This design was run with a modified .lib file in place of the original IHP SG13G2 PDK's. Gate delays, capacitances and power were changed (see the excerpt below), so these are not the results of the original IHP SG13G2. The PDK's .lef, .gds and wire RC files are unchanged.

`config.mk`:
```
export PLATFORM = ihp-sg13g2
export DESIGN_NAME = uart_axil_master_flat
export DESIGN_NICKNAME = d
export VERILOG_FILES = /design/src/rtl/uart_axil_master_if.sv /design/src/rtl/uart_axil_master.sv /design/src/flat_wrapper.sv
export SDC_FILE = /design/constraint.sdc
export NUM_CORES = 1
export LEC_CHECK = 0
export ABC_AREA = 1
export BUFFER_PORTS_ARGS = -buffer_cell sg13g2_buf_4
export CAP_MARGIN = 40
export CORE_AREA = 25 25 195 232
export DETAILED_ROUTE_END_ITERATION = 7
export DIE_AREA = 0 0 220 257
export LIB_FILES = /design/modified/sg13g2_stdcell_typ_1p20V_25C.lib
export MAX_ROUTING_LAYER = Metal4
export PLACE_DENSITY = 0.7
export SLEW_MARGIN = 20
export SYNTH_ARGS = -nofsm -noshare
export SYNTH_HDL_FRONTEND = slang
export SYNTH_SLANG_ARGS = --single-unit
```
`constraint.sdc`:
```
create_clock -name clk -period 8 [get_ports clk]
set_input_delay 2 -clock clk [delete_from_list [all_inputs] [get_ports clk]]
set_output_delay 2 -clock clk [all_outputs]
set_load 0.05 [all_outputs]
```
`src/rtl/uart_axil_master_if.sv`:
```
// Bundles the UART word-FIFO handshake and the AXI4-lite master channels
// into one port; the master modport is the command engine's view.
interface uart_axil_master_if #(
  parameter int ADDR_W = 32
);
  logic              rx_empty;
  logic [31:0]       rfifo_data_out;
  logic              rfifo_pop;
  logic              tx_full;
  logic              tfifo_push;
  logic [31:0]       tfifo_data_in;
  logic [ADDR_W-1:0] m_awaddr;
  logic              m_awvalid;
  logic              m_awready;
  logic [31:0]       m_wdata;
  logic [3:0]        m_wstrb;
  logic              m_wvalid;
  logic              m_wready;
  logic [1:0]        m_bresp;
  logic              m_bvalid;
  logic              m_bready;
  logic [ADDR_W-1:0] m_araddr;
  logic              m_arvalid;
  logic              m_arready;
  logic [31:0]       m_rdata;
  logic [1:0]        m_rresp;
  logic              m_rvalid;
  logic              m_rready;

  modport master (
    input  rx_empty, rfifo_data_out, tx_full,
    input  m_awready, m_wready, m_bresp, m_bvalid,
    input  m_arready, m_rdata, m_rresp, m_rvalid,
    output rfifo_pop, tfifo_push, tfifo_data_in,
    output m_awaddr, m_awvalid, m_wdata, m_wstrb, m_wvalid, m_bready,
    output m_araddr, m_arvalid, m_rready
  );

  modport slave (
    output rx_empty, rfifo_data_out, tx_full,
    output m_awready, m_wready, m_bresp, m_bvalid,
    output m_arready, m_rdata, m_rresp, m_rvalid,
    input  rfifo_pop, tfifo_push, tfifo_data_in,
    input  m_awaddr, m_awvalid, m_wdata, m_wstrb, m_wvalid, m_bready,
    input  m_araddr, m_arvalid, m_rready
  );
endinterface

```
`src/rtl/uart_axil_master.sv`:
```
// Command engine: pops header/address/data words from the UART RX FIFO, runs one
// AXI4-lite read or write, and pushes a status word (plus read data) to the TX FIFO.
module uart_axil_master #(
  parameter int ADDR_W = 32
) (
  input  logic                clk,
  input  logic                rst,
  uart_axil_master_if.master  bus,
  output logic                busy
);

  typedef enum logic [3:0] {
    IDLE, GET_ADDR, GET_DATA, WR_REQ, WR_RESP, RD_REQ, RD_RESP, PUT_STAT, PUT_DATA
  } state_t;

  localparam logic [1:0] OP_WR = 2'b01;
  localparam logic [1:0] OP_RD = 2'b10;

  state_t            state_q;
  logic [1:0]        op_q;
  logic [3:0]        strb_q;
  logic [1:0]        resp_q;
  logic [31:0]       rdata_q;
  logic              pop_gap_q;
  logic              push_q;
  logic [31:0]       tdata_q;
  logic [ADDR_W-1:0] awaddr_q;
  logic [ADDR_W-1:0] araddr_q;
  logic [31:0]       wdata_q;
  logic [3:0]        wstrb_q;
  logic              awvalid_q;
  logic              wvalid_q;
  logic              bready_q;
  logic              arvalid_q;
  logic              rready_q;
  logic              aw_done;
  logic              w_done;

  function automatic logic [31:0] status_word(input logic [1:0] op, input logic [1:0] resp);
    logic bad;
    bad = (op != OP_WR) && (op != OP_RD);
    return {27'd0, bad, op, resp};
  endfunction

  // Pops skip the cycle after a pop so rx_empty reflects the FIFO's new head.
  assign bus.rfifo_pop = ~bus.rx_empty & ~pop_gap_q &
                         ((state_q == IDLE) || (state_q == GET_ADDR) || (state_q == GET_DATA));

  assign aw_done = ~awvalid_q | bus.m_awready;
  assign w_done  = ~wvalid_q | bus.m_wready;

  assign bus.tfifo_push    = push_q;
  assign bus.tfifo_data_in = tdata_q;
  assign bus.m_awaddr      = awaddr_q;
  assign bus.m_awvalid     = awvalid_q;
  assign bus.m_wdata       = wdata_q;
  assign bus.m_wstrb       = wstrb_q;
  assign bus.m_wvalid      = wvalid_q;
  assign bus.m_bready      = bready_q;
  assign bus.m_araddr      = araddr_q;
  assign bus.m_arvalid     = arvalid_q;
  assign bus.m_rready      = rready_q;
  assign busy              = (state_q != IDLE);

  always_ff @(posedge clk or posedge rst) begin
    if (rst) begin
      state_q   <= IDLE;
      op_q      <= 2'b00;
      strb_q    <= 4'h0;
      resp_q    <= 2'b00;
      rdata_q   <= 32'h0;
      pop_gap_q <= 1'b0;
      push_q    <= 1'b0;
      tdata_q   <= 32'h0;
      awaddr_q  <= '0;
      araddr_q  <= '0;
      wdata_q   <= 32'h0;
      wstrb_q   <= 4'h0;
      awvalid_q <= 1'b0;
      wvalid_q  <= 1'b0;
      bready_q  <= 1'b0;
      arvalid_q <= 1'b0;
      rready_q  <= 1'b0;
    end else begin
      pop_gap_q <= bus.rfifo_pop;
      case (state_q)
        IDLE: if (bus.rfifo_pop) begin
          op_q   <= bus.rfifo_data_out[1:0];
          strb_q <= bus.rfifo_data_out[7:4];
          resp_q <= 2'b00;
          if ((bus.rfifo_data_out[1:0] == OP_WR) || (bus.rfifo_data_out[1:0] == OP_RD)) begin
            state_q <= GET_ADDR;
          end else begin
            state_q <= PUT_STAT;
            // tx_full is checked one cycle ahead so the push can land on PUT_STAT entry.
            if (!bus.tx_full) begin
              push_q  <= 1'b1;
              tdata_q <= status_word(bus.rfifo_data_out[1:0], 2'b00);
            end
          end
        end
        GET_ADDR: if (bus.rfifo_pop) begin
          if (op_q == OP_WR) begin
            awaddr_q <= bus.rfifo_data_out[ADDR_W-1:0];
            state_q  <= GET_DATA;
          end else begin
            araddr_q  <= bus.rfifo_data_out[ADDR_W-1:0];
            arvalid_q <= 1'b1;
            state_q   <= RD_REQ;
          end
        end
        GET_DATA: if (bus.rfifo_pop) begin
          wdata_q   <= bus.rfifo_data_out;
          wstrb_q   <= strb_q;
          awvalid_q <= 1'b1;
          wvalid_q  <= 1'b1;
          state_q   <= WR_REQ;
        end
        WR_REQ: begin
          if (bus.m_awready) awvalid_q <= 1'b0;
          if (bus.m_wready)  wvalid_q  <= 1'b0;
          if (aw_done && w_done) begin
            bready_q <= 1'b1;
            state_q  <= WR_RESP;
          end
        end
        WR_RESP: if (bus.m_bvalid) begin
          bready_q <= 1'b0;
          resp_q   <= bus.m_bresp;
          state_q  <= PUT_STAT;
          if (!bus.tx_full) begin
            push_q  <= 1'b1;
            tdata_q <= status_word(op_q, bus.m_bresp);
          end
        end
        RD_REQ: if (bus.m_arready) begin
          arvalid_q <= 1'b0;
          rready_q  <= 1'b1;
          state_q   <= RD_RESP;
        end
        RD_RESP: if (bus.m_rvalid) begin
          rready_q <= 1'b0;
          rdata_q  <= bus.m_rdata;
          resp_q   <= bus.m_rresp;
          state_q  <= PUT_STAT;
          if (!bus.tx_full) begin
            push_q  <= 1'b1;
            tdata_q <= status_word(op_q, bus.m_rresp);
          end
        end
        // push_q high means the word is being pushed this cycle; clearing it forms the gap.
        PUT_STAT: begin
          if (push_q) begin
            push_q  <= 1'b0;
            state_q <= (op_q == OP_RD) ? PUT_DATA : IDLE;
          end else if (!bus.tx_full) begin
            push_q  <= 1'b1;
            tdata_q <= status_word(op_q, resp_q);
          end
        end
        PUT_DATA: begin
          if (push_q) begin
            push_q  <= 1'b0;
            state_q <= IDLE;
          end else if (!bus.tx_full) begin
            push_q  <= 1'b1;
            tdata_q <= rdata_q;
          end
        end
        default: state_q <= IDLE;
      endcase
    end
  end

endmodule

```
`src/flat_wrapper.sv`:
```
// flat-port wrapper written by rule: the top's interface ports become plain ports
module uart_axil_master_flat 
#(
  parameter int ADDR_W = 32
)
  (clk, rst, busy, bus_rx_empty, bus_rfifo_data_out, bus_tx_full, bus_m_awready, bus_m_wready, bus_m_bresp, bus_m_bvalid, bus_m_arready, bus_m_rdata, bus_m_rresp, bus_m_rvalid, bus_rfifo_pop, bus_tfifo_push, bus_tfifo_data_in, bus_m_awaddr, bus_m_awvalid, bus_m_wdata, bus_m_wstrb, bus_m_wvalid, bus_m_bready, bus_m_araddr, bus_m_arvalid, bus_m_rready);
  uart_axil_master_if #(.ADDR_W(ADDR_W)) bus_i ();
  input  logic clk;
  input  logic rst;
  output logic busy;
  input wire logic [$bits(bus_i.rx_empty)-1:0] bus_rx_empty;
  input wire logic [$bits(bus_i.rfifo_data_out)-1:0] bus_rfifo_data_out;
  input wire logic [$bits(bus_i.tx_full)-1:0] bus_tx_full;
  input wire logic [$bits(bus_i.m_awready)-1:0] bus_m_awready;
  input wire logic [$bits(bus_i.m_wready)-1:0] bus_m_wready;
  input wire logic [$bits(bus_i.m_bresp)-1:0] bus_m_bresp;
  input wire logic [$bits(bus_i.m_bvalid)-1:0] bus_m_bvalid;
  input wire logic [$bits(bus_i.m_arready)-1:0] bus_m_arready;
  input wire logic [$bits(bus_i.m_rdata)-1:0] bus_m_rdata;
  input wire logic [$bits(bus_i.m_rresp)-1:0] bus_m_rresp;
  input wire logic [$bits(bus_i.m_rvalid)-1:0] bus_m_rvalid;
  output wire logic [$bits(bus_i.rfifo_pop)-1:0] bus_rfifo_pop;
  output wire logic [$bits(bus_i.tfifo_push)-1:0] bus_tfifo_push;
  output wire logic [$bits(bus_i.tfifo_data_in)-1:0] bus_tfifo_data_in;
  output wire logic [$bits(bus_i.m_awaddr)-1:0] bus_m_awaddr;
  output wire logic [$bits(bus_i.m_awvalid)-1:0] bus_m_awvalid;
  output wire logic [$bits(bus_i.m_wdata)-1:0] bus_m_wdata;
  output wire logic [$bits(bus_i.m_wstrb)-1:0] bus_m_wstrb;
  output wire logic [$bits(bus_i.m_wvalid)-1:0] bus_m_wvalid;
  output wire logic [$bits(bus_i.m_bready)-1:0] bus_m_bready;
  output wire logic [$bits(bus_i.m_araddr)-1:0] bus_m_araddr;
  output wire logic [$bits(bus_i.m_arvalid)-1:0] bus_m_arvalid;
  output wire logic [$bits(bus_i.m_rready)-1:0] bus_m_rready;
  assign bus_i.rx_empty = bus_rx_empty;
  assign bus_i.rfifo_data_out = bus_rfifo_data_out;
  assign bus_i.tx_full = bus_tx_full;
  assign bus_i.m_awready = bus_m_awready;
  assign bus_i.m_wready = bus_m_wready;
  assign bus_i.m_bresp = bus_m_bresp;
  assign bus_i.m_bvalid = bus_m_bvalid;
  assign bus_i.m_arready = bus_m_arready;
  assign bus_i.m_rdata = bus_m_rdata;
  assign bus_i.m_rresp = bus_m_rresp;
  assign bus_i.m_rvalid = bus_m_rvalid;
  assign bus_rfifo_pop = bus_i.rfifo_pop;
  assign bus_tfifo_push = bus_i.tfifo_push;
  assign bus_tfifo_data_in = bus_i.tfifo_data_in;
  assign bus_m_awaddr = bus_i.m_awaddr;
  assign bus_m_awvalid = bus_i.m_awvalid;
  assign bus_m_wdata = bus_i.m_wdata;
  assign bus_m_wstrb = bus_i.m_wstrb;
  assign bus_m_wvalid = bus_i.m_wvalid;
  assign bus_m_bready = bus_i.m_bready;
  assign bus_m_araddr = bus_i.m_araddr;
  assign bus_m_arvalid = bus_i.m_arvalid;
  assign bus_m_rready = bus_i.m_rready;
  uart_axil_master #(.ADDR_W(ADDR_W)) u_core (.clk(clk), .rst(rst), .bus(bus_i), .busy(busy));
endmodule
```
`ihp-sg13g2_excerpts/config.mk`:
```
# Excerpt of ihp-sg13g2/config.mk
# The design's config.mk overrides what is set with ?=.
export DONT_USE_CELLS += \
sg13g2_lgcp_1 \
sg13g2_sighold \
sg13g2_slgcp_1 \
sg13g2_dfrbp_2
export IO_PLACER_V ?= Metal2
export IO_PLACER_H ?= Metal3
export MIN_ROUTING_LAYER    ?= Metal2
export MAX_ROUTING_LAYER    ?= Metal5
```
`ihp-sg13g2_excerpts/tech.lef`:
```
# Excerpt of ihp-sg13g2/lef/sg13g2_tech.lef
LAYER Metal2
  TYPE ROUTING ;
  DIRECTION VERTICAL ;
  PITCH 0.48 ;
  WIDTH 0.20 ;
END Metal2
LAYER Metal3
  TYPE ROUTING ;
  DIRECTION HORIZONTAL ;
  PITCH 0.42 ;
  WIDTH 0.20 ;
END Metal3
LAYER Metal4
  TYPE ROUTING ;
  DIRECTION VERTICAL ;
  PITCH 0.48 ;
  WIDTH 0.20 ;
END Metal4
LAYER Metal5
  TYPE ROUTING ;
  DIRECTION HORIZONTAL ;
  PITCH 0.42 ;
  WIDTH 0.20 ;
END Metal5
# Excerpt of ihp-sg13g2/lef/sg13g2_stdcell.lef
SITE CoreSite
  CLASS CORE ;
  SIZE 0.48 BY 3.78 ;
END CoreSite
```
`ihp-sg13g2_excerpts/setRC.tcl`:
```
# Excerpt of ihp-sg13g2/setRC.tcl
# Resistance in kohm and capacitance in pF, per um of wire. Final timing uses extracted values instead.
set_layer_rc -layer Metal2 -resistance 2.53519E-03 -capacitance 1.69121E-04
set_layer_rc -layer Metal3 -resistance 1.54329E-03 -capacitance 1.82832E-04
set_layer_rc -layer Metal4 -resistance 6.31424E-04 -capacitance 1.66454E-04
set_layer_rc -layer Metal5 -resistance 6.84051E-04 -capacitance 8.57431E-05
set_wire_rc -signal -resistance 2.07259E-03 -capacitance 1.73072E-04
set_wire_rc -clock -resistance 2.48603E-03 -capacitance 1.44812E-04
```
`ihp-sg13g2_excerpts/modified/cells.lib`:
```
/* modified .lib (not the original values) */
/* Excerpt of the modified library that the flow read. Cells: for some kinds of gate, the type with
   the most total area after synthesis. It also covers part of the worst setup path after layout.
   Delay tables are given for some arcs of that path, cut to the rows and columns near its slews and
   loads. The other tables are samples, cut to their first index points. Everything else is left
   out. */
/* /design/modified/sg13g2_stdcell_typ_1p20V_25C.lib (modified) */
library (sg13g2_stdcell_typ_1p20V_25C) {
  delay_model : table_lookup;
  capacitive_load_unit (1,pf);
  leakage_power_unit : "1pW";
  time_unit : "1ns";
  voltage_unit : "1V";
  nom_voltage : 1.2;
  power_lut_template (POWER_7x7ds1) {
    variable_1 : input_transition_time;
    variable_2 : total_output_net_capacitance;
  }
  lu_table_template (TIMING_DELAY_7x7ds1) {
    variable_1 : input_net_transition;
    variable_2 : total_output_net_capacitance;
  }
  power_lut_template (passive_POWER_7x1ds1) {
    variable_1 : input_transition_time;
  }
  cell (sg13g2_a21oi_1) {
    area : 9.072;
    cell_leakage_power : 74.41;
    pin (Y) {
      direction : "output";
      function : "!((A1*A2)+B1)";
      max_capacitance : 0.3;
      timing () {
        related_pin : "A1";
        timing_sense : negative_unate;
        timing_type : combinational;
        cell_rise (TIMING_DELAY_7x7ds1) {
          index_1 ("0.0186, 0.0966, 0.174");
          index_2 ("0.001, 0.0234, 0.039");
          values ( \
            "0.0309607, 0.117944, 0.177366", \
            "0.0479475, 0.139367, 0.199069", \
            "0.0572462, 0.157378, 0.21784" \
          );
        }
      }
      internal_power () {
        related_pin : "B1";
        rise_power (POWER_7x7ds1) {
          index_1 ("0.0186, 0.0966");
          index_2 ("0.001, 0.0234");
          values ( \
            "0.00282212, 0.00338519", \
            "0.00274732, 0.00307201" \
          );
        }
      }
    }
    pin (A1) {
      direction : "input";
      capacitance : 0.0029235;
    }
    pin (A2) {
      direction : "input";
      capacitance : 0.00295801;
    }
    pin (B1) {
      direction : "input";
      capacitance : 0.00279194;
    }
  }
  cell (sg13g2_and2_1) {
    area : 9.072;
    cell_leakage_power : 94.9509;
    pin (X) {
      direction : "output";
      function : "(A*B)";
      max_capacitance : 0.3;
      timing () {
        related_pin : "A";
        timing_sense : positive_unate;
        timing_type : combinational;
        cell_rise (TIMING_DELAY_7x7ds1) {
          index_1 ("0.0186, 0.0966, 0.174");
          index_2 ("0.001, 0.0234");
          values ( \
            "0.0576788, 0.117521", \
            "0.0856839, 0.146373", \
            "0.104062, 0.16547" \
          );
        }
      }
    }
    pin (A) {
      direction : "input";
      capacitance : 0.00251713;
    }
    pin (B) {
      direction : "input";
      capacitance : 0.00251076;
    }
  }
  cell (sg13g2_buf_2) {
    area : 9.072;
    cell_leakage_power : 103.481;
    pin (X) {
      direction : "output";
      function : "A";
      max_capacitance : 0.6;
    }
    pin (A) {
      direction : "input";
      capacitance : 0.00303834;
    }
  }
  cell (sg13g2_buf_4) {
    area : 14.5152;
    pin (X) {
      direction : "output";
      function : "A";
      max_capacitance : 1.2;
      timing () {
        related_pin : "A";
        timing_sense : positive_unate;
        timing_type : combinational;
        cell_fall (TIMING_DELAY_7x7ds1) {
          index_1 ("0.0186, 0.0966");
          index_2 ("0.001, 0.0936");
          values ( \
            "0.046209, 0.093718", \
            "0.0738854, 0.122141" \
          );
        }
      }
    }
    pin (A) {
      direction : "input";
      capacitance : 0.00429449;
    }
  }
  cell (sg13g2_dfrbpq_1) {
    area : 48.9888;
    cell_leakage_power : 331.835;
    pin (Q) {
      direction : "output";
      function : "IQ";
      max_capacitance : 0.3;
      timing () {
        related_pin : "CLK";
        timing_sense : non_unate;
        timing_type : rising_edge;
        cell_rise (TIMING_DELAY_7x7ds1) {
          index_1 ("0.0186, 0.0966, 0.174");
          index_2 ("0.001, 0.0234, 0.039");
          values ( \
            "0.151623, 0.214909, 0.256926", \
            "0.188067, 0.251911, 0.29404", \
            "0.212965, 0.276693, 0.318811" \
          );
        }
      }
    }
    pin (CLK) {
      direction : "input";
      capacitance : 0.00326822;
      internal_power () {
        rise_power (passive_POWER_7x1ds1) {
          index_1 ("0.0186, 0.0966");
          values ( \
            "0.0210994, 0.0203616" \
          );
        }
      }
    }
    pin (D) {
      direction : "input";
      capacitance : 0.00167515;
    }
    pin (RESET_B) {
      direction : "input";
      capacitance : 0.00600226;
    }
    ff (IQ,IQN) {
      clear : "RESET_B'";
      clocked_on : "CLK";
      next_state : "D";
    }
  }
  cell (sg13g2_inv_1) {
    area : 5.4432;
    cell_leakage_power : 42.8422;
    pin (Y) {
      direction : "output";
      function : "!(A)";
      max_capacitance : 0.3;
      timing () {
        related_pin : "A";
        timing_sense : negative_unate;
        timing_type : combinational;
        cell_fall (TIMING_DELAY_7x7ds1) {
          index_1 ("0.0186, 0.0966, 0.174");
          index_2 ("0.001, 0.0234");
          values ( \
            "0.0172989, 0.0627689", \
            "0.0345253, 0.102529", \
            "0.0438539, 0.132149" \
          );
        }
      }
    }
    pin (A) {
      direction : "input";
      capacitance : 0.00255203;
    }
  }
  cell (sg13g2_mux2_1) {
    area : 18.144;
    cell_leakage_power : 123.169;
    pin (X) {
      direction : "output";
      function : "(!S*A0)+(S*A1)";
      max_capacitance : 0.3;
      timing () {
        related_pin : "A0";
        timing_sense : positive_unate;
        timing_type : combinational;
        cell_rise (TIMING_DELAY_7x7ds1) {
          index_1 ("0.0186, 0.0966");
          index_2 ("0.001, 0.0234");
          values ( \
            "0.0886492, 0.167891", \
            "0.128499, 0.208114" \
          );
        }
      }
    }
    pin (A0) {
      direction : "input";
      capacitance : 0.00308641;
    }
    pin (A1) {
      direction : "input";
      capacitance : 0.00320192;
    }
    pin (S) {
      direction : "input";
      capacitance : 0.00560584;
    }
  }
  cell (sg13g2_nand2_1) {
    area : 7.2576;
    cell_leakage_power : 46.31;
    pin (Y) {
      direction : "output";
      function : "!(A*B)";
      max_capacitance : 0.3;
      timing () {
        related_pin : "A";
        timing_sense : negative_unate;
        timing_type : combinational;
        cell_rise (TIMING_DELAY_7x7ds1) {
          index_1 ("0.0186, 0.0966");
          index_2 ("0.001, 0.0234");
          values ( \
            "0.0240811, 0.0920719", \
            "0.0463279, 0.137284" \
          );
        }
      }
    }
    pin (A) {
      direction : "input";
      capacitance : 0.00291479;
    }
    pin (B) {
      direction : "input";
      capacitance : 0.0030079;
    }
  }
  cell (sg13g2_nor2_1) {
    area : 7.2576;
    cell_leakage_power : 53.071;
    pin (Y) {
      direction : "output";
      function : "!(A+B)";
      max_capacitance : 0.3;
      timing () {
        related_pin : "A";
        timing_sense : negative_unate;
        timing_type : combinational;
        cell_rise (TIMING_DELAY_7x7ds1) {
          index_1 ("0.0186, 0.0966, 0.174");
          index_2 ("0.001, 0.0234");
          values ( \
            "0.039431, 0.162542", \
            "0.061674, 0.191798", \
            "0.0737599, 0.217324" \
          );
        }
      }
      internal_power () {
        related_pin : "B";
        rise_power (POWER_7x7ds1) {
          index_1 ("0.0186, 0.0966, 0.174");
          index_2 ("0.001, 0.0234");
          values ( \
            "0.00328496, 0.00389937", \
            "0.00316228, 0.00352688", \
            "0.00338889, 0.00349435" \
          );
        }
      }
    }
    pin (A) {
      direction : "input";
      capacitance : 0.00334475;
    }
    pin (B) {
      direction : "input";
      capacitance : 0.00321097;
    }
  }
  cell (sg13g2_nor3_1) {
    area : 9.072;
    pin (Y) {
      direction : "output";
      function : "!(A+B+C)";
      max_capacitance : 0.3;
      timing () {
        related_pin : "C";
        timing_sense : negative_unate;
        timing_type : combinational;
        cell_rise (TIMING_DELAY_7x7ds1) {
          index_1 ("0.0186, 0.0966, 0.174");
          index_2 ("0.001, 0.0234, 0.039");
          values ( \
            "0.0516718, 0.240549, 0.368966", \
            "0.0751323, 0.268201, 0.397122", \
            "0.0906138, 0.296708, 0.425335" \
          );
        }
      }
    }
    pin (A) {
      direction : "input";
      capacitance : 0.00331208;
    }
    pin (B) {
      direction : "input";
      capacitance : 0.00332449;
    }
    pin (C) {
      direction : "input";
      capacitance : 0.00318864;
    }
  }
  cell (sg13g2_o21ai_1) {
    area : 9.072;
    cell_leakage_power : 58.2544;
    pin (Y) {
      direction : "output";
      function : "!((A1+A2)*B1)";
      max_capacitance : 0.3;
      timing () {
        related_pin : "A1";
        timing_sense : negative_unate;
        timing_type : combinational;
        cell_rise (TIMING_DELAY_7x7ds1) {
          index_1 ("0.0186, 0.0966, 0.174");
          index_2 ("0.001, 0.0234");
          values ( \
            "0.0748625, 0.250462", \
            "0.10679, 0.286756", \
            "0.12755, 0.317817" \
          );
        }
      }
    }
    pin (A1) {
      direction : "input";
      capacitance : 0.00337155;
    }
    pin (A2) {
      direction : "input";
      capacitance : 0.0033406;
    }
    pin (B1) {
      direction : "input";
      capacitance : 0.00320963;
    }
  }
  cell (sg13g2_xor2_1) {
    area : 14.5152;
    cell_leakage_power : 103.498;
    pin (X) {
      direction : "output";
      function : "(A^B)";
      max_capacitance : 0.3;
      timing () {
        related_pin : "A";
        timing_sense : non_unate;
        timing_type : combinational;
        cell_rise (TIMING_DELAY_7x7ds1) {
          index_1 ("0.0186, 0.0966, 0.174");
          index_2 ("0.001, 0.0234");
          values ( \
            "0.0499173, 0.162067", \
            "0.0742387, 0.190202", \
            "0.0891225, 0.213886" \
          );
        }
      }
    }
    pin (A) {
      direction : "input";
      capacitance : 0.00465367;
    }
    pin (B) {
      direction : "input";
      capacitance : 0.00415984;
    }
  }
}
```
The following results are with the modified .lib, not the original.
### Cells and area after synthesis, for the excerpt's cell types

Cells by type
* dfrbpq_1: number 183, area of all instances 8965.0 um^2
* a21oi_1: number 156, area of all instances 1415.2 um^2
* nor2_1: number 126, area of all instances 914.5 um^2
* mux2_1: number 36, area of all instances 653.2 um^2
* inv_1: number 58, area of all instances 315.7 um^2
* nand2_1: number 33, area of all instances 239.5 um^2
* buf_2: number 21, area of all instances 190.5 um^2
* nor3_1: number 8, area of all instances 72.6 um^2
* buf_4: number 3, area of all instances 43.5 um^2
* and2_1: number 4, area of all instances 36.3 um^2
* o21ai_1: number 4, area of all instances 36.3 um^2
* xor2_1: number 1, area of all instances 14.5 um^2
* types not in the excerpt (14): number 83, area of all instances 1044.8 um^2
* all cells: number 716, area of all instances 13941.6 um^2

### Slew, load and delay along the final worst setup path

Loads are pin plus wire capacitance. Wire resistance can move a delay away from a plain table lookup.

* path kind: input to output
* input arrival: 2.0000 ns

Arc by arc
* buf_4: pins A to X, transitions fall to fall, wire delay to the input 0.0001 ns, input slew 0.0002 ns, load 0.0039 pF, arc delay 0.0412 ns
* nor2_1: pins A to Y, transitions fall to rise, wire delay to the input 0.0000 ns, input slew 0.0132 ns, load 0.0156 pF, arc delay 0.1180 ns
* inv_1: pins A to Y, transitions rise to fall, wire delay to the input 0.0002 ns, input slew 0.1338 ns, load 0.0224 pF, arc delay 0.1130 ns
* nor3_1: pins C to Y, transitions fall to rise, wire delay to the input 0.0000 ns, input slew 0.0914 ns, load 0.0132 pF, arc delay 0.1784 ns
* buf_4: pins A to X, transitions rise to rise, wire delay to the input 0.0001 ns, input slew 0.1878 ns, load 0.0530 pF, arc delay 0.1406 ns

* arrival: 2.5925 ns
* required time: 6.0000 ns
* setup slack: 3.4075 ns

The following results are with the modified .lib, not the original.
==> impl_metrics.py <==
metrics = {
    "timing": {
        "finClkSkew_ps": 3.71,
        "final_max_slew_viol_count": 0,
        "fin_crit_ps": 4590,
        "fmax_mhz": 218,
        "hold_viol_final": 0,
        "tns_ps": 0,
        "drv_fanout": 1,
        "setup_viol": 0,
        "worstMarginPinSlew_ps": 343,
        "rsz0062_at_grt": "false",
        "period_share": 0.574,
        "relSlewSlack": 0.863,
    },
    "drt": {
        "via_per_inst": 5.66,
        "drc": 0,
        "wire_per_inst_um": 30.2,
        "ant_nets": 0,
        "wl_mm": 31.1,
        "drt-initial-drc-count": 282,
        "vias": 5840,
        "dr.pass1.iters": 4,
    },
    "worst_setup_path": {
        "crit_slowest_cell": "nor3_1",
        "cp_common_cell": "buf_4",
        "cp_num_buf_inv": 3,
        "path_cells": "buf_4, nor2_1, inv_1, nor3_1, buf_4",
        "reg2reg_slack_ps": 6200,
        "crit_path_max_incr_delay_ps": 180,
        "critPathKind": "primary input to output pin",
        "crit_start": "bus_rx_empty",
        "worstReg2RegEnd": "u_core.bus.m_araddr[4]",
        "end_kind": "output pin",
        "start_kind": "primary input",
        "r2r_start": "u_core.state_q[3]",
        "critPathTopFamily": "simple AND/OR/NAND/NOR gates",
        "worstRegToRegCells": 14,
        "cp_num_cells": 5,
        "worstPathMaxFanout": 6,
        "crit_end": "bus_rfifo_pop",
        "required_ps": 6000,
        "critPathArrivalTime_ps": 2590,
    },
    "floorplanning": {
        "coreArea_um2": 34600,
        "num_io_pins": 217,
        "die_y_um": 257,
        "tap_cells": 0,
        "die_w_um": 220,
        "rows": 54,
        "die_area_um2": 56500,
        "initial_core_util": 0.403,
    },
    "worst_hold_path": {
        "worstHoldStart": "u_core.bus.m_bready",
        "hp-class": "register to register",
    },
    "synth": {
        "netlist_top_cells_count": "dfrbpq_1 (183), a21oi_1 (156), nor2_1 (126)",
        "synth_area_per_cell_um2": 19.5,
        "ys_seq_area_frac": 0.643,
        "syn_area_um2": 13900,
        "yosys_warnings": 1,
        "yosys_most_used_dff": "dfrbpq_1",
        "yosysMostFrequentCell": "dfrbpq_1",
        "synth_top_cell_area_share": 0.643,
        "synth_area_leader_cell": "dfrbpq_1",
        "ys_ff_latch": 183,
        "synthTopCellsByArea": "dfrbpq_1 (64%), a21oi_1 (10%), nor2_1 (6.6%)",
        "synth_cell_types": 26,
        "synthCells": 716,
        "synth_nets": 793,
    },
    "global_route": {
        "grt.overflow.total": 0,
        "antenna_found_initial": 0,
        "grt_pass1_vias": 6532,
        "grt_first_pass_wirelength_mm": 47.6,
        "gr-usage-all-layers": 0.104,
        "grt_max_degree": 17,
    },
    "layout": {
        "seq_area_um2": 8960,
        "layout-drive-gt1-share": 0.311,
        "final_cells": 1031,
        "syn_to_final_growth_pct": 34.9,
        "diodes": 0,
        "fillers": 1843,
        "nets": 1101,
        "multi_input_area_um2": 4200,
    },
    "status": {
        "status": "finished, violations left",
        "violations": "max-fanout violations",
    },
    "clock_tree": {
        "cts_max_path_buffers": 3,
        "path_clk_slew_ps": 20,
        "clock_latency_ps": 280,
        "cts_buffers": 49,
        "htree_levels": 5,
        "cts_hold_buf": 0,
        "cts_tree": "built",
        "cts_root_buffer": "buf_8",
        "cts.repair.resized": 0,
        "cts_sinks": 183,
        "post-cts-setup-buffers": 0,
    },
    "place": {
        "dp.cells": 973,
        "port_buffers": 216,
        "dp_hpwl_mm": 25.5,
        "routabilityCongestion": 0.721,
    },
    "pwr": {
        "powerDensity_nw_per_um2": 331,
        "p_leak_nw": 584,
        "ir_drop_mv": 3.04,
    },
    "job": {
        "cap_violations": 0,
    },
}
cell families after synthesis:
logic type	Yosys count	share of synthesized area
simple gates	192	0.107
mux	36	0.0469
flops	183	0.643
compound gates	203	0.147
buf+inv	101	0.0556
xor+xnor	1	0.00104
placed cells by master, fill, tap and decap left out, drive strengths merged:
cell type  Yosys  final
buf           40    355
a21oi        186    186
dfrbpq       183    183
nor2         132    132
inv           61     61
nand2         39     39
mux2          36     36
nor3          10     10
a22oi          7      7
and2           4      4
nand3          4      4
o21ai          4      4
a21o           3      3
a221oi         3      3
nand2b         2      2
nor2b          1      1
xor2           1      1
sequential cells by signal (all words and copies together) (netlist names), 2 cells and up:
| signal | count |
|---|---|
| u_core.op_q | 2 |
| u_core.bus.m_wdata | 32 |
| u_core.state_q | 4 |
| u_core.strb_q | 4 |
| u_core.bus.m_awaddr | 32 |
| u_core.bus.m_wstrb | 4 |
| u_core.bus.m_araddr | 32 |
| u_core.resp_q | 2 |
| u_core.bus.tfifo_data_in | 32 |
| u_core.rdata_q | 32 |
worst min-delay path, delay by kind of cell (launching register included):
family,cells,cell delay (ps)
AO/OA/AOI/OAI,2,50
flip-flops,1,170
how the worst min path moves through the flow:
| stage | endpoint | slack [ps] | depth (start not counted) |
|---|---|---|---|
| after floorplan | u_core.state_q[1] | 250 | 2 |
| after global placement | u_core.bus.m_bready | 240 | 2 |
| after detailed placement | u_core.bus.m_bready | 240 | 2 |
| after CTS | u_core.bus.m_bready | 250 | 2 |
| after global routing | u_core.bus.tfifo_data_in[30] | 260 | 2 |
| final | u_core.bus.m_bready | 250 | 2 |
layout make-up:
class | instances | share of cell area
Clock buffer | 58 | 0.0843
Inverter | 61 | 0.0179
Multi-Input combinational cell | 432 | 0.223
Sequential cell | 183 | 0.477
Timing Repair Buffer | 297 | 0.198
metrics by stage:
stage | worst slack [ps] | hold slack (ps) | cell area [um2] | total power [mW] | util
6_report | 3410 | 249 | 18800 | 6.22 | 0.544
5_1_grt | 3340 | 262 | 18800 | 6.43 | 0.544
4_1_cts | 3410 | 250 | 18800 | 6.26 | 0.544
3_5_place_dp | 3410 | 243 | 17200 | 5.30 | 0.498
3_3_place_gp | 3440 | 242 | 17200 | 5.27 | 0.498
2_1_floorplan | 2630 | 245 | 13900 | 4.75 | -
where the power goes:
part | switching (mW) | internal, mW
Combinational | 0.976 | 0.639
Clock | 0.324 | 0.639
Sequential | 0.165 | 3.48
Total | 1.46 | 4.76
per-layer routing:
metal | track usage | vias up | routed length [um]
Metal1 | - | 3143 | -
Metal5 | - | - | 0
Metal4 | 0.00304 | 0 | 283
Metal3 | 0.133 | 41 | 15500
Metal2 | 0.168 | 2656 | 15400
No activity file was read; power rests on OpenSTA's default activity.
